### src/rtl/fetch_redirect_controller_pkg.sv
`default_nettype none
// ============================================================
// Package : fetch_redirect_controller_pkg
// Front-end writeback/fetch-target codes and redirect FSM states.
// Rev     : 1.0
// ============================================================
package fetch_redirect_controller_pkg;

  localparam logic [1:0] WB_NORMAL  = 2'd0;
  localparam logic [1:0] WB_HICCUP  = 2'd1;

  localparam logic [1:0] FT_SEQ     = 2'd0;
  localparam logic [1:0] FT_JALR    = 2'd1;
  localparam logic [1:0] FT_CORRECT = 2'd2;
  localparam logic [1:0] FT_HOLD    = 2'd3;

  typedef enum logic [1:0] {
    ST_RUN       = 2'd0,
    ST_LOAD_HOLD = 2'd1,
    ST_JALR_WAIT = 2'd2,
    ST_FLUSH     = 2'd3
  } fr_state_e;

  function automatic logic [31:0] align_pc(input logic [31:0] a);
    return {a[31:2], 2'b00};
  endfunction

endpackage
`default_nettype wire

### src/rtl/fetch_redirect_controller_if.sv
`default_nettype none
// ============================================================
// Interface : fetch_redirect_if
// Predictor/decode/execute feedback into the redirect controller.
// Rev       : 1.0
// ============================================================
interface fetch_redirect_if #(
  parameter int PERF_WIDTH = 32
);
  logic [31:0]           predict_pc;
  logic [4:0]            fetch_rs1;
  logic [4:0]            fetch_rs2;
  logic                  fetch_is_jalr;
  logic                  dec_valid;
  logic                  dec_is_load;
  logic [4:0]            dec_rd;
  logic                  jalr_resolve;
  logic [31:0]           jalr_target;
  logic                  mispredict;
  logic [31:0]           correct_pc;
  logic [31:0]           pc;
  logic                  fetch_stall;
  logic                  insert_bubble;
  logic                  flush_front;
  logic [1:0]            state;
  logic [PERF_WIDTH-1:0] stall_count;
  logic [PERF_WIDTH-1:0] flush_count;

  modport slave (
    input  predict_pc, fetch_rs1, fetch_rs2, fetch_is_jalr, dec_valid, dec_is_load,
           dec_rd, jalr_resolve, jalr_target, mispredict, correct_pc,
    output pc, fetch_stall, insert_bubble, flush_front, state, stall_count, flush_count
  );

  modport master (
    output predict_pc, fetch_rs1, fetch_rs2, fetch_is_jalr, dec_valid, dec_is_load,
           dec_rd, jalr_resolve, jalr_target, mispredict, correct_pc,
    input  pc, fetch_stall, insert_bubble, flush_front, state, stall_count, flush_count
  );
endinterface
`default_nettype wire

### src/rtl/fetch_redirect_controller_sat_counter.sv
`default_nettype none
// ============================================================
// Module : sat_counter
// Up-counter that sticks at all-ones; synchronous clear.
// Rev    : 1.0
// ============================================================
module sat_counter #(
  parameter int WIDTH = 32
) (
  input  logic             clk,
  input  logic             reset,
  input  logic             inc,
  input  logic             clear,
  output logic [WIDTH-1:0] count
);

  logic [WIDTH-1:0] r_count;

  always_ff @(posedge clk) begin
    if (!reset || clear) begin
      r_count <= '0;
    end else if (inc && (r_count != {WIDTH{1'b1}})) begin
      r_count <= r_count + WIDTH'(1);
    end
  end

  assign count = r_count;

endmodule
`default_nettype wire

### src/rtl/fetch_redirect_controller.sv
`default_nettype none
// ============================================================
// Module : fetch_redirect_controller
// Next-fetch-PC select with load-use, JALR-wait and mispredict sequencing.
// Rev    : 1.0
// ============================================================
module fetch_redirect_controller
  import fetch_redirect_controller_pkg::*;
#(
  parameter logic [31:0] RESET_PC   = 32'h0000_0000,
  parameter int          PERF_WIDTH = 32
) (
  input  logic             clk,
  input  logic             reset,
  fetch_redirect_if.slave  bus
);

  fr_state_e   r_state;
  fr_state_e   w_state_nxt;
  logic [31:0] r_pc;
  logic [31:0] w_pc_nxt;
  logic [1:0]  w_pc_sel;
  logic        w_load_use;

  assign w_load_use = bus.dec_valid && bus.dec_is_load && (bus.dec_rd != 5'd0) &&
                      ((bus.dec_rd == bus.fetch_rs1) || (bus.dec_rd == bus.fetch_rs2));

  // Hazards are only examined in RUN, so LOAD_HOLD can never re-stall itself.
  always_comb begin
    w_state_nxt = r_state;
    w_pc_sel    = FT_HOLD;
    if (bus.mispredict) begin
      w_pc_sel    = FT_CORRECT;
      w_state_nxt = ST_FLUSH;
    end else begin
      case (r_state)
        ST_RUN: begin
          if (w_load_use) begin
            w_state_nxt = ST_LOAD_HOLD;
          end else if (bus.fetch_is_jalr) begin
            w_state_nxt = ST_JALR_WAIT;
          end else begin
            w_pc_sel = FT_SEQ;
          end
        end
        ST_LOAD_HOLD: begin
          w_state_nxt = ST_RUN;
        end
        ST_JALR_WAIT: begin
          if (bus.jalr_resolve) begin
            w_pc_sel    = FT_JALR;
            w_state_nxt = ST_RUN;
          end
        end
        ST_FLUSH: begin
          w_pc_sel    = FT_SEQ;
          w_state_nxt = ST_RUN;
        end
        default: begin
          w_state_nxt = ST_RUN;
        end
      endcase
    end
  end

  always_comb begin
    case (w_pc_sel)
      FT_SEQ:     w_pc_nxt = align_pc(bus.predict_pc);
      FT_JALR:    w_pc_nxt = align_pc(bus.jalr_target);
      FT_CORRECT: w_pc_nxt = align_pc(bus.correct_pc);
      default:    w_pc_nxt = r_pc;
    endcase
  end

  always_ff @(posedge clk) begin
    if (!reset) begin
      r_state <= ST_RUN;
      r_pc    <= RESET_PC;
    end else begin
      r_state <= w_state_nxt;
      r_pc    <= w_pc_nxt;
    end
  end

  assign bus.pc            = r_pc;
  assign bus.state         = r_state;
  assign bus.fetch_stall   = (r_state == ST_LOAD_HOLD) || (r_state == ST_JALR_WAIT);
  assign bus.insert_bubble = (r_state != ST_RUN);
  assign bus.flush_front   = (r_state == ST_FLUSH);

  sat_counter #(.WIDTH(PERF_WIDTH)) u_stall_cnt (
    .clk   (clk),
    .reset (reset),
    .inc   (bus.insert_bubble),
    .clear (1'b0),
    .count (bus.stall_count)
  );

  sat_counter #(.WIDTH(PERF_WIDTH)) u_flush_cnt (
    .clk   (clk),
    .reset (reset),
    .inc   (bus.flush_front),
    .clear (1'b0),
    .count (bus.flush_count)
  );

endmodule
`default_nettype wire

### src/flat_wrapper.sv
// flat-port wrapper written by rule: the top's interface ports become plain ports
module fetch_redirect_controller_flat import fetch_redirect_controller_pkg::*;
#(
  parameter logic [31:0] RESET_PC   = 32'h0000_0000,
  parameter int          PERF_WIDTH = 32
)
  (clk, reset, bus_predict_pc, bus_fetch_rs1, bus_fetch_rs2, bus_fetch_is_jalr, bus_dec_valid, bus_dec_is_load, bus_dec_rd, bus_jalr_resolve, bus_jalr_target, bus_mispredict, bus_correct_pc, bus_pc, bus_fetch_stall, bus_insert_bubble, bus_flush_front, bus_state, bus_stall_count, bus_flush_count);
  fetch_redirect_if #(.PERF_WIDTH(PERF_WIDTH)) bus_i ();
  input  logic clk;
  input  logic reset;
  input wire logic [$bits(bus_i.predict_pc)-1:0] bus_predict_pc;
  input wire logic [$bits(bus_i.fetch_rs1)-1:0] bus_fetch_rs1;
  input wire logic [$bits(bus_i.fetch_rs2)-1:0] bus_fetch_rs2;
  input wire logic [$bits(bus_i.fetch_is_jalr)-1:0] bus_fetch_is_jalr;
  input wire logic [$bits(bus_i.dec_valid)-1:0] bus_dec_valid;
  input wire logic [$bits(bus_i.dec_is_load)-1:0] bus_dec_is_load;
  input wire logic [$bits(bus_i.dec_rd)-1:0] bus_dec_rd;
  input wire logic [$bits(bus_i.jalr_resolve)-1:0] bus_jalr_resolve;
  input wire logic [$bits(bus_i.jalr_target)-1:0] bus_jalr_target;
  input wire logic [$bits(bus_i.mispredict)-1:0] bus_mispredict;
  input wire logic [$bits(bus_i.correct_pc)-1:0] bus_correct_pc;
  output wire logic [$bits(bus_i.pc)-1:0] bus_pc;
  output wire logic [$bits(bus_i.fetch_stall)-1:0] bus_fetch_stall;
  output wire logic [$bits(bus_i.insert_bubble)-1:0] bus_insert_bubble;
  output wire logic [$bits(bus_i.flush_front)-1:0] bus_flush_front;
  output wire logic [$bits(bus_i.state)-1:0] bus_state;
  output wire logic [$bits(bus_i.stall_count)-1:0] bus_stall_count;
  output wire logic [$bits(bus_i.flush_count)-1:0] bus_flush_count;
  assign bus_i.predict_pc = bus_predict_pc;
  assign bus_i.fetch_rs1 = bus_fetch_rs1;
  assign bus_i.fetch_rs2 = bus_fetch_rs2;
  assign bus_i.fetch_is_jalr = bus_fetch_is_jalr;
  assign bus_i.dec_valid = bus_dec_valid;
  assign bus_i.dec_is_load = bus_dec_is_load;
  assign bus_i.dec_rd = bus_dec_rd;
  assign bus_i.jalr_resolve = bus_jalr_resolve;
  assign bus_i.jalr_target = bus_jalr_target;
  assign bus_i.mispredict = bus_mispredict;
  assign bus_i.correct_pc = bus_correct_pc;
  assign bus_pc = bus_i.pc;
  assign bus_fetch_stall = bus_i.fetch_stall;
  assign bus_insert_bubble = bus_i.insert_bubble;
  assign bus_flush_front = bus_i.flush_front;
  assign bus_state = bus_i.state;
  assign bus_stall_count = bus_i.stall_count;
  assign bus_flush_count = bus_i.flush_count;
  fetch_redirect_controller #(.RESET_PC(RESET_PC), .PERF_WIDTH(PERF_WIDTH)) u_core (.clk(clk), .reset(reset), .bus(bus_i));
endmodule
### config.mk
export PLATFORM = ihp-sg13g2
export DESIGN_NAME = fetch_redirect_controller_flat
export DESIGN_NICKNAME = d
export VERILOG_FILES = /design/src/rtl/fetch_redirect_controller_pkg.sv /design/src/rtl/fetch_redirect_controller_if.sv /design/src/rtl/fetch_redirect_controller_sat_counter.sv /design/src/rtl/fetch_redirect_controller.sv /design/src/flat_wrapper.sv
export SDC_FILE = /design/constraint.sdc
export NUM_CORES = 1
export LEC_CHECK = 0
export BUFFER_PORTS_ARGS = -buffer_cell sg13g2_buf_2
export CORE_MARGIN = 22
export CORE_UTILIZATION = 47
export CTS_CLUSTER_SIZE = 8
export DETAILED_ROUTE_END_ITERATION = 6
export GPL_TIMING_DRIVEN = 0
export PLACE_DENSITY = 0.78
export SETUP_SLACK_MARGIN = 0.1
export SYNTH_ARGS = -nofsm -noshare
export SYNTH_HDL_FRONTEND = slang
export SYNTH_SLANG_ARGS = --single-unit
export TNS_END_PERCENT = 10
### constraint.sdc
create_clock -name clk -period 1.5 [get_ports clk]
set_clock_uncertainty 0.2 [all_clocks]
set_input_delay 0.45 -clock clk [delete_from_list [all_inputs] [get_ports clk]]
set_output_delay 0.45 -clock clk [all_outputs]
set_load 0.01 [all_outputs]
Word level (Yosys, flattened, before mapping)
Index checks and enable logic that the tools add are counted.
- register bits: 98
- bits in latches: 0
- bits in writable memories: 0
- bits in read-only memories: 0
- bits of input ports: 118
- logic and storage cells: 42
- memories: 0
- add/sub/neg operators: 2
- $mul: 0
- div/mod/pow operators: 0
- magnitude comparators: 0
- eq/ne operators: 11
- shift operators: 0
- muxes and demuxes: 11
- bitwise logic cells: 0
- reduce and logical (&&, ||, !) cells: 14
- operators with widths (cell ; number):
    32-bit one-hot mux with 3 select lines ; 1
    32-bit by 1-bit adder with 32-bit output (second input constant) ; 2
    32-bit inequality test (second input constant) ; 2
    2-bit 2-to-1 mux ; 8
    2-bit one-hot mux with 3 select lines ; 2
    5-bit equality test ; 2
    2-bit equality test (second input constant) ; 3
    1-bit logical AND ; 5
    5-bit nonzero test ; 1
    2-bit by 1-bit equality test with 1-bit output (second input constant) ; 2
    2-bit zero test ; 2
    4-bit by 3-bit inequality test with 1-bit output (second input constant) ; 1
    3-bit inequality test (second input constant) ; 1
    3-bit nonzero test ; 1
    1-bit logical OR ; 2
    2-bit AND reduction ; 1
    2-bit nonzero test ; 1
    2-bit OR reduction ; 1

Depth between registers and ports, before layout
Gate-level depths: netlist of run 1.
- word-level depth: 8
- depth in mapped cells: 9
- gate-level depth less buffers: 6

Modules after synthesis
A second synthesis of run 1 with hierarchy kept.
- cells, all modules: 804
- area, all modules: 12481.2 µm²
- modules (own cells, without submodules) (module ; times used ; cells each ; area an instance (µm²) ; sequential area each (µm²)):
    sat_counter ; 2 ; 204 ; 3244.1 ; 1567.6
    fetch_redirect_controller ; 1 ; 396 ; 5992.9 ; 1567.6

Least setup slack after synthesis of run 1
No wires, ideal clock.
- path type: input-to-reg
- from: input port bus_dec_rd[2]
- to: register u_core.r_pc[19], in the netlist u_core.bus.pc[19]
- setup time: 0.122 ns
- arrival: 1.334 ns
- path slack: -0.156 ns
- stages: 7
- path buffers: 2
- cells stage by stage: xor2_1 > nor3_1 > a22oi_1 > o21ai_1 > buf_1 > buf_1 > mux2_1
- word-level cells in the longest chain between the ends: 8
- elaborated cells between the ends (all ways): 14
- RTL lines (item ; RTL line ; text):
    start: declaration ; flat_wrapper.sv:17 ; input wire logic [$bits(bus_i.dec_rd)-1:0] bus_dec_rd;
    5-bit equality test or 5-bit nonzero test (tied branches) ; fetch_redirect_controller.sv:26, fetch_redirect_controller.sv:25 ;
    1-bit logical OR or 1-bit logical AND (tied branches) ; fetch_redirect_controller.sv:26, fetch_redirect_controller.sv:25 ;
    1-bit logical AND (*) ; fetch_redirect_controller.sv:25 ; assign w_load_use = bus.dec_valid && bus.dec_is_load && (bus.dec_rd != 5'd0) &&
    2-bit 2-to-1 mux (*) ; fetch_redirect_controller.sv:38 ; if (w_load_use) begin
    2-bit one-hot mux with 3 select lines (*) ; fetch_redirect_controller.sv:36 ; case (r_state)
    2-bit 2-to-1 mux (*) ; fetch_redirect_controller.sv:32 ; if (bus.mispredict) begin
    2-bit equality test, or another cell as far along ; fetch_redirect_controller.sv:67 ; case (w_pc_sel)
    32-bit one-hot mux with 3 select lines or 3-bit nonzero test (tied branches) ; - ;
    end signal: assignment ; fetch_redirect_controller.sv:81 ; r_pc <= w_pc_nxt;
    end: declaration ; fetch_redirect_controller.sv:20 ; logic [31:0] r_pc;
Every way passes the cells marked *; elsewhere a longest branch is shown, timed or not. The select of a mux whose other input is x is not followed.
A chain may end at the register's enable or synchronous reset.

Worst setup path after layout of run 1
- from: register u_core.r_state[0], in the netlist u_core.bus.state[0]
- to: register u_core.u_flush_cnt.r_count[29], in the netlist u_core.u_flush_cnt.count[29]
- word-level cells in the longest chain between the ends: 2
- RTL lines (item ; RTL line ; text):
    start: declaration ; fetch_redirect_controller.sv:18 ; fr_state_e r_state;
    start signal: assignment ; fetch_redirect_controller.sv:80 ; r_state <= w_state_nxt;
    2-bit equality test ; fetch_redirect_controller.sv:89 ; assign bus.flush_front = (r_state == ST_FLUSH);
    1-bit logical AND ; fetch_redirect_controller_sat_counter.sv:22 ; end else if (inc && (r_count != {WIDTH{1'b1}})) begin
    end signal: assignment ; fetch_redirect_controller_sat_counter.sv:23 ; r_count <= r_count + WIDTH'(1);
    end: declaration ; fetch_redirect_controller_sat_counter.sv:17 ; logic [WIDTH-1:0] r_count;
Every way passes these cells.

==> metrics.cfg, run 1 <==
[run_status]
status = complete, but fails checks
violations = fanout limit, setup timing

[logic_synthesis]
ys_ff_latch = 96
synth_cell_type_count = 35
yosysSeqAreaShare = 0.449
syn_area_per_cell_um2 = 15.9
syn_area_um2 = 10500
synthCells = 659
synth-warning-count = 1

[sta]
drv_fanout = 1
slew_viol_final = 0
worst_slew_pin_slew_ns = 0.338
rsz0062_at_grt = yes
post-route-min-period_ns = 1.66
maxSlewHeadroom = 0.865
finalCritPeriodShare = 1.11
fmax_mhz = 602
hold_viol_final = 0
fin_ws_ns = -0.161
setup_viol = 47

[die]
ios = 219
die_area_um2 = 37400
die_h_um = 193
die_x_um = 193
start_util = 0.476
num_rows = 39
core_region_area_um2 = 22000
tap_cells = 0

[critical_path]
critical_path_class = register to register
arrival_ns = 1.64
crit_fanout = 8
startpoint_type = register
endpoint_kind = register
worstPathRequired_ns = 1.48
reg2reg_depth = 10

[route]
drt_iter0_markers = 365
via_per_inst = 5.56
wl_um = 29500
drtAntennaViolNets = 0
vias = 6046
first_pass_iters = 4
post_drt_wl_per_cell_um = 27.1
drc = 0

[worst_hold_path]
hold_depth = 2
worstHoldPathType = register to register

[global_route]
grt_pass1_wl_um = 42700
grt_pass1_vias = 5956
antenna_found_initial = 0
grt_overflow = 0
grt_max_degree = 17
grt_usage = 0.103

[clocking]
cts_made_buffers = 17
cts-root-buf = buf_8
ctsLongestPathBuffers = 2
cts_tree = built
cts_hold_buffers = 0
cts.sinks = 96
clk_pin_slew_ns = 0.03
htreeDepth = 4
insertion_delay_ns = 0.30

[placement]
place.gp.congestion = 0.546
pre_cts_ws_ns = -0.519
hpwl_um = 22700
portBuffers = 208

[final_layout]
diodes = 0
final_util = 0.701
final_cell_mix = 228 x buf_2, 107 x buf_1, 96 x tiehi
final_common_cell = buf_2
syn_to_final_growth_pct = 47.2
fin_nets = 1195
drive_above_1_share = 0.326

[flow_run]
max_cap_violations = 0

[pwr]
powerDensity_nw_per_um2 = 435
peakVddDrop_uv = 3870
p_leak_nw = 523

-- synthesized netlist by cell type --
| cell | count | area share |
|---|---|---|
| nand3_1 | 21 | 0.018 |
| inv_1 | 22 | 0.011 |
| nand2_1 | 51 | 0.035 |
| and4_2 | 1 | 0.0016 |
| mux2_1 | 55 | 0.095 |
| tielo | 1 | 0.00069 |
| or2_1 | 2 | 0.0017 |
| buf_2 | 7 | 0.0061 |
| nor3_1 | 24 | 0.021 |
| buf_4 | 5 | 0.0069 |
| o21ai_1 | 35 | 0.030 |
| nor3_2 | 1 | 0.0016 |
| nor4_1 | 9 | 0.0093 |
| a21oi_2 | 9 | 0.012 |
| dfrbpq_1 | 96 | 0.45 |
| and3_1 | 10 | 0.012 |
| nand4_1 | 11 | 0.011 |
| nor4_2 | 3 | 0.0062 |
| or3_1 | 23 | 0.028 |
| inv_2 | 1 | 0.00069 |
| and4_1 | 7 | 0.0097 |
| buf_1 | 42 | 0.029 |
| buf_8 | 2 | 0.0045 |
| a22oi_1 | 32 | 0.033 |
| tiehi | 1 | 0.00069 |
| nor2_2 | 1 | 0.0010 |
| nand2b_1 | 1 | 0.00087 |
| a221oi_1 | 3 | 0.0042 |
| a21oi_1 | 57 | 0.049 |
| or4_1 | 3 | 0.0042 |
| nor2b_1 | 3 | 0.0026 |
| nor2_1 | 45 | 0.031 |
| xor2_1 | 11 | 0.015 |
| nand3b_1 | 2 | 0.0024 |
| and2_1 | 62 | 0.054 |
-- kinds of logic after synthesis --
logic type,Yosys count,synth area share
flops,96,0.449
compound gates,136,0.129
xor+xnor,11,0.0152
mux,55,0.0952
simple gates,280,0.252
other cells,2,0.00138
buf+inv,79,0.0587
-- metrics by stage --
step	power [mW]	hold WS, ns	cell area (µm²)	setup TNS, ns	instances
final	6.71	0.117	15400	-3.84	1087
after detailed placement	4.19	0.113	13400	-28.33	999
after floorplan	3.92	0.102	11300	-1.30	755
after global routing	6.91	0.133	15400	-9.49	1087
after CTS	6.74	0.120	15100	-3.01	1064
after global placement	4.16	0.107	13200	-16.61	963
-- layer usage --
layer / up-vias / global-route usage / wire length, µm
Metal4: 0 / 0.00426 / 1390
Metal1: 3140 / - / -
Metal3: 174 / 0.147 / 11700
Metal5: - / 0 / 0
Metal2: 2732 / 0.279 / 16400
-- state kept, by name (all words and copies together), names as in the netlist --
signal / count
u_core.bus.pc: 30
u_core.u_stall_cnt.count: 32
u_core.u_flush_cnt.count: 32
u_core.bus.state: 2
-- final timing paths --
kind	from	endpoint	slack (ns)
setup / recovery	u_core.bus.state[0]$_SDFFE_PN0P_	u_core.u_flush_cnt.count[29]$_SDFFE_PN0P_	-0.16
hold reg to reg	u_core.u_stall_cnt.count[15]$_SDFFE_PN0P_	u_core.u_stall_cnt.count[15]$_SDFFE_PN0P_	0.12
setup reg to reg	u_core.bus.state[0]$_SDFFE_PN0P_	u_core.u_flush_cnt.count[29]$_SDFFE_PN0P_	-0.16
hold / removal	u_core.u_stall_cnt.count[15]$_SDFFE_PN0P_	u_core.u_stall_cnt.count[15]$_SDFFE_PN0P_	0.12
-- power breakdown --
part / switching [mW] / internal, mW / total [mW]
registers: 0.0292 / 3.57 / 3.60
clock network: 0.806 / 1.69 / 2.49
logic: 0.302 / 0.323 / 0.625
total: 1.14 / 5.58 / 6.71
-- worst max-delay path, stage by stage, from the launching register on --
cell      delay [ns]
dfrbpq_2        0.19
buf_8           0.08
and2_1          0.10
buf_8           0.08
nand3_1         0.07
buf_2           0.11
or4_1           0.24
buf_8           0.10
buf_16          0.07
nor4_2          0.13
mux2_1          0.18
-- repair_timing --
| item | in CTS | in global routing |
|---|---|---|
| endpoints found under the setup margin | 98 | 99 |
| pin swaps | 46 | 21 |
| gates resized for setup | 88 | 32 |
| endpoints found under the hold margin | 0 | 0 |
| setup buffers | 36 | 23 |
-- final cells by class --
type                       instances  area [µm²]
buffer                            56         637
clock buffer                      29         836
multi-input combinational        482        5390
timing repair buffer             303        2990
inverter                          23         127
tie                               98         711
fill                            1043        6570
sequential                        96        4750
No activity file was read; power rests on OpenSTA's default activity.
==> inputs of run 2 (changes only) <==
CORE_UTILIZATION = 30   (was 47)
PLACE_DENSITY = 0.54   (was 0.78)
REMOVE_ABC_BUFFERS = 1   (was unset)
==> run 2 against run 1 <==
  * The run still ends with fanout limit, setup timing unresolved
  * Final area grew 0.24%
  * Sequential share of layout area rose by 0.19 points
  * First-iteration DRC count down 29%
  * Cell count shrank 1.5%
  * Worst setup slack better by 0.12 ns
  * Die area rose by 43%
  * Register-to-register slack gained 0.12 ns
  * Worst hold slack worse by 0.0082 ns
  * Flip-flop and latch count unchanged
  * Largest cell class unchanged
==> metrics.cfg, run 2 (synthesis gave the netlist of run 1 again) <==
[run_status]
status = complete, but fails checks
violations = fanout limit, setup timing

[critical_path]
cpLargestDelayFamily = simple AND/OR/NAND/NOR gates
crit_chain = and4_1 -> nand3_1 -> buf_2 -> or4_1 -> buf_8 -> nor4_2 -> mux2_1
critical_path_class = register to register
arrival_ns = 1.53  ; -0.11 ns
critPathSlowestCell = or4_1
startpoint_type = register
reg2reg_depth = 7  ; -3
cp_num_cells = 7  ; -3
worstPathRequired_ns = 1.48  ; about the same
critical-path-max-stage-delay_ns = 0.21  ; -0.03 ns
endpoint_kind = register
crit_fanout = 6  ; -2
timing.critical_path.buf_inv = 2  ; -3

[placement]
place.gp.congestion = 0.634  ; +16%
hpwl_um = 22200  ; -2.2%
portBuffers = 210  ; +0.96%
placed_cells = 964  ; -3.5%

[die]
tap_cells = 0  ; unchanged
start_util = 0.303  ; -0.173
die_x_um = 231  ; +19%
num_rows = 49  ; +26%
die_area_um2 = 53300  ; +43%
core_region_area_um2 = 34600  ; +57%
die_h_um = 231  ; +19%
ios = 219  ; unchanged

[route]
vias = 5758  ; -4.8%
first_pass_iters = 4  ; unchanged
post_drt_wl_per_cell_um = 27.3  ; +0.54%
drc = 0  ; unchanged
drtAntennaViolNets = 0  ; unchanged
drt_iter0_markers = 259  ; -29%
via_per_inst = 5.38  ; -3.3%
wl_um = 29200  ; -0.94%

[clocking]
ctsLongestPathBuffers = 2  ; unchanged
insertion_delay_ns = 0.30  ; about the same
cts_tree = built
clk_pin_slew_ns = 0.03  ; about the same
cts_hold_buffers = 0  ; unchanged
cts_made_buffers = 17  ; unchanged
htreeDepth = 4  ; unchanged
cts.sinks = 96  ; unchanged
cts-root-buf = buf_8

[global_route]
grt_pass1_vias = 6029  ; +1.2%
antenna_found_initial = 0  ; unchanged
grt_usage = 0.0716  ; -0.0319
grt_overflow = 0  ; unchanged
grt_pass1_wl_um = 43300  ; +1.3%
grt_max_degree = 17  ; unchanged

[worst_hold_path]
hold_depth = 2  ; unchanged
worstHoldPathType = register to register

[pwr]
peakVddDrop_uv = 10000  ; +160%
finalPower_mw = 6.60  ; -1.7%
p_leak_nw = 1300  ; +150%
powerDensity_nw_per_um2 = 427  ; -1.9%

[sta]
maxSlewHeadroom = 0.906  ; +0.0411
drv_fanout = 1  ; unchanged
setup_viol = 23  ; -51%
worst_slew_pin_slew_ns = 0.235  ; -0.103 ns
hold_viol_final = 0  ; unchanged
fmax_mhz = 647  ; +7.5%
finalCritPeriodShare = 1.03  ; -0.0775
post-route-min-period_ns = 1.54  ; -0.116 ns
fin_ws_ns = -0.0445  ; +0.116 ns
rsz0062_at_grt = yes
slew_viol_final = 0  ; unchanged

[final_layout]
diodes = 0  ; unchanged
fin_cells = 1071  ; -1.5%
final_cell_mix = 238 x buf_2, 96 x tiehi, 74 x buf_1
drive_above_1_share = 0.383  ; +0.0572
fin_nets = 1191  ; -0.33%
syn_to_final_growth_pct = 47.6
final_common_cell = buf_2

[flow_run]
max_cap_violations = 0  ; unchanged

==> run 2: cell types whose count changed in the layout (fill, tap and decap cells not counted), moves of 3 or more <==
| cell | delta |
|---|---|
| dfrbpq_1 | -22 |
| buf_8 | +9 |
| buf_2 | +10 |
| nor3_1 | +4 |
| and4_2 | +4 |
| a21oi_2 | +8 |
| dfrbpq_2 | +22 |
| buf_1 | -33 |
| a21oi_1 | -8 |
| and4_1 | -4 |
| nor3_2 | -4 |
| buf_16 | -3 |
==> run 2: where the power goes <==
group          total, mW  internal [mW]  switching [mW]
registers           3.60           3.57          0.0300
logic              0.631          0.327           0.304
clock network       2.37           1.60           0.771
==> run 2: path summary, 6_finish.rpt <==
check                                                            endpoint  slack [ns]                                      start
worst max register to register  u_core.u_flush_cnt.count[26]$_SDFFE_PN0P_       -0.04   u_core.u_flush_cnt.count[4]$_SDFFE_PN0P_
worst max-delay path            u_core.u_flush_cnt.count[26]$_SDFFE_PN0P_       -0.04   u_core.u_flush_cnt.count[4]$_SDFFE_PN0P_
worst min register to register  u_core.u_stall_cnt.count[15]$_SDFFE_PN0P_        0.11  u_core.u_stall_cnt.count[15]$_SDFFE_PN0P_
worst min-delay path            u_core.u_stall_cnt.count[15]$_SDFFE_PN0P_        0.11  u_core.u_stall_cnt.count[15]$_SDFFE_PN0P_
==> run 2: through the flow <==
stage,setup TNS [ns],hold WS (ns),util,instance area [µm²],setup slack [ns]
6_report,-0.361,0.109,0.447,15500,-0.0445
5_1_grt,-4.05,0.134,0.447,15500,-0.118
4_1_cts,-0.486,0.116,0.430,14900,-0.0366
3_5_place_dp,-51.23,0.105,0.376,13000,-0.793
3_3_place_gp,-150.49,0.106,0.364,12600,-1.97
2_1_floorplan,-48.77,0.101,-,10700,-1.06
==> run 2: worst min-delay path: cells and delay by family (launching register included) <==
kind / cells / cell delay, ns
AOI/OAI and AO/OA: 1 / 0.05
DFF: 1 / 0.19
and+or+nand+nor: 1 / 0.03
==> run 2: cell type report <==
class                           instances  area (µm²)
Timing Repair Buffer                  355        3660
Sequential cell                        96        4790
Clock buffer                           17         749
Multi-Input combinational cell        482        5440
Fill cell                            2104       19100
Tie cell                               98         711
Inverter                               23         131
==> run 2: what timing repair did <==
item,4_1_cts,5_1_grt
resized for setup,141,71
setup buffers,63,28
pin swaps,40,52
setup endpoints to repair,102,103
==> run 2: per-layer routing <==
metal | global-route usage | up-vias | routed length (µm)
Metal1 | - | 3126 | -
Metal2 | 0.159 | 2565 | 14300
Metal3 | 0.129 | 67 | 14600
Metal4 | 0.0000817 | 0 | 251
Metal5 | 0 | - | 0
==> inputs of run 3 (changes only) <==
clock period = 1.4 ns   (was 1.5 ns; I/O delays follow)
==> run 3 against run 2 <==
  * The flow still finishes with violations (fanout limit, setup timing)
  * Cell count is 0.19% lower
  * Via count shrank 0.16%
  * Critical path depth is the same
  * Highest routed layer is now Metal5
  * Critical path type unchanged
==> metrics.cfg, run 3 (synthesis gave the netlist of run 1 again) <==
[run_status]
status = complete, but fails checks
violations = fanout limit, setup timing

[route]
via_per_inst = 5.38  ; about the same
wl_um = 29400  ; +0.51%
first_pass_iters = 4  ; unchanged
vias = 5749  ; -0.16%
drt_iter0_markers = 232  ; -10%
wl_metal2_um = 14400  ; +0.29%
drc = 0  ; unchanged
post_drt_wl_per_cell_um = 27.5  ; +0.70%
metal3_length_um = 14600  ; about the same
wl_metal4_um = 366  ; +46%
drtAntennaViolNets = 0  ; unchanged

[final_layout]
diodes = 0  ; unchanged
fillers = 2082  ; -1.0%
multi_input_area_um2 = 5470  ; +0.63%
final_common_cell = buf_2
fin_cells = 1069  ; -0.19%
final_cell_mix = 221 x buf_2, 96 x tiehi, 62 x buf_1
fin_nets = 1189  ; -0.17%
ff_latch_area_um2 = 4800  ; +0.19%
syn_to_final_growth_pct = 52.5
drive_above_1_share = 0.403  ; +0.0204
final_util = 0.462  ; +0.0151

[pwr]
swShare = 0.168  ; about the same
combPwrFrac = 0.101  ; +0.005
p_leak_nw = 1280  ; -1.4%
power_frac_clock = 0.357  ; -0.002
seqPwrFrac = 0.542  ; -0.004
powerDensity_nw_per_um2 = 445  ; +4.4%
switchingPower_mw = 1.19  ; +8.0%
peakVddDrop_uv = 9380  ; -6.5%
p_int_mw = 5.93  ; +7.9%

[die]
tap_cells = 0  ; unchanged
start_util = 0.303  ; unchanged
die_h_um = 231  ; unchanged
die_area_um2 = 53300  ; unchanged
die_x_um = 231  ; unchanged
num_rows = 49  ; unchanged
ios = 219  ; unchanged
core_region_area_um2 = 34600  ; unchanged

[sta]
maxSlewHeadroom = 0.916  ; +0.00916
drv_fanout = 1  ; unchanged
setup_viol = 74  ; +220%
fmax_mhz = 649  ; +0.30%
fin_ws_ns = -0.140  ; -0.0954 ns
finalCritPeriodShare = 1.10  ; +0.0703
timing.setup.tns_ns = -5.43  ; -5.07 ns
slew_viol_final = 0  ; unchanged
rsz0062_at_grt = yes
hold_viol_final = 0  ; unchanged
hold_slack_ns = 0.0930  ; -0.0162 ns
worst_slew_pin_slew_ns = 0.212  ; -0.0230 ns
post-route-min-period_ns = 1.54  ; -0.00455 ns

[clocking]
cts-root-buf = buf_8
cts_made_buffers = 17  ; unchanged
cts_hold_buffers = 0  ; unchanged
clk_pin_slew_ns = 0.03  ; about the same
cts.sinks = 96  ; unchanged
ctsLongestPathBuffers = 2  ; unchanged
cts_tree = built
htreeDepth = 4  ; unchanged
insertion_delay_ns = 0.30  ; about the same

[critical_path]
endpoint_kind = register
worstPathRequired_ns = 1.38  ; -0.10 ns
crit_fanout = 6  ; unchanged
arrival_ns = 1.52  ; about the same
startpoint_type = register
critical-path-max-stage-delay_ns = 0.21  ; about the same
critical_path_class = register to register
critPathSlowestCell = or4_1
crit_chain = and4_1 -> nand3_1 -> buf_2 -> or4_1 -> buf_8 -> nor4_2 -> mux2_1

[placement]
portBuffers = 210  ; unchanged
hpwl_um = 22200  ; unchanged
place.gp.congestion = 0.634  ; unchanged
placed_cells = 964  ; unchanged

[global_route]
grt_max_degree = 17  ; unchanged
antenna_found_initial = 0  ; unchanged
grt_usage = 0.0727  ; +0.00118
grt_pass1_wl_um = 44000  ; +1.8%
grt_pass1_vias = 6170  ; +2.3%
grt_overflow = 0  ; unchanged

[flow_run]
max_cap_violations = 0  ; unchanged

[worst_hold_path]
worstHoldPathType = register to register

==> run 3: cell types whose count changed in the layout (fill, tap and decap cells not counted), moves of 3 or more <==
cell / delta
buf_8: +19
buf_2: -17
buf_1: -12
buf_16: +5
dfrbpq_1: -5
dfrbpq_2: +5
a21oi_1: -4
a21oi_2: +4
buf_4: +3
==> run 3: area by class of cell <==
class                   instances  area share
clock buffers                  17      0.0469
inverters                      23     0.00817
multi-input cells             482       0.342
flip-flops and latches         96       0.300
tie cells                      98      0.0445
repair buffers                353       0.259
==> run 3: repair_timing <==
action | 4_1_cts | 5_1_grt
setup endpoints to repair | 116 | 125
setup buffers | 84 | 5
pin swaps | 67 | 16
gates resized for setup | 219 | 46
==> run 3: power groups by stage <==
stage	Sequential [mW]	Combinational, mW	Clock, mW
final	3.86	0.722	2.54
after CTS	3.86	0.694	2.62
after detailed placement	3.89	0.570	0
after global routing	3.87	0.785	2.72
after floorplan	3.90	0.272	0
after global placement	3.89	0.581	0
==> run 3: worst paths after layout <==
path	from	to	slack, ns	cells after the start
worst min register to register	u_core.u_stall_cnt.count[14]$_SDFFE_PN0P_	u_core.u_stall_cnt.count[14]$_SDFFE_PN0P_	0.09	1
worst max-delay path	u_core.u_flush_cnt.count[4]$_SDFFE_PN0P_	u_core.u_flush_cnt.count[26]$_SDFFE_PN0P_	-0.14	7
worst min-delay path	u_core.u_stall_cnt.count[14]$_SDFFE_PN0P_	u_core.u_stall_cnt.count[14]$_SDFFE_PN0P_	0.09	1
worst max register to register	u_core.u_flush_cnt.count[4]$_SDFFE_PN0P_	u_core.u_flush_cnt.count[26]$_SDFFE_PN0P_	-0.14	7
==> run 3: per-layer routing <==
layer,part of all wire,vias up,track usage
Metal1,-,3118,-
Metal4,0.012,2,0.000981
Metal3,0.50,77,0.130
Metal2,0.49,2552,0.163
Metal5,0.000034,-,0
==> run 3: per-stage QoR <==
step / worst slack, ns / power, mW / instance area (µm²)
2_1_floorplan: -1.13 / 4.17 / 10700
3_3_place_gp: -2.04 / 4.47 / 12600
3_5_place_dp: -0.863 / 4.46 / 13000
4_1_cts: -0.132 / 7.17 / 15700
5_1_grt: -0.215 / 7.37 / 16000
6_report: -0.140 / 7.12 / 16000
==> run 3: worst max-delay path, delay by kind of cell, from the launching register on <==
| kind | cells | cell delay, ns |
|---|---|---|
| buffers and inverters | 2 | 0.22 |
| multiplexers | 1 | 0.18 |
| AND/OR/NAND/NOR | 4 | 0.63 |
| flip-flops | 1 | 0.19 |
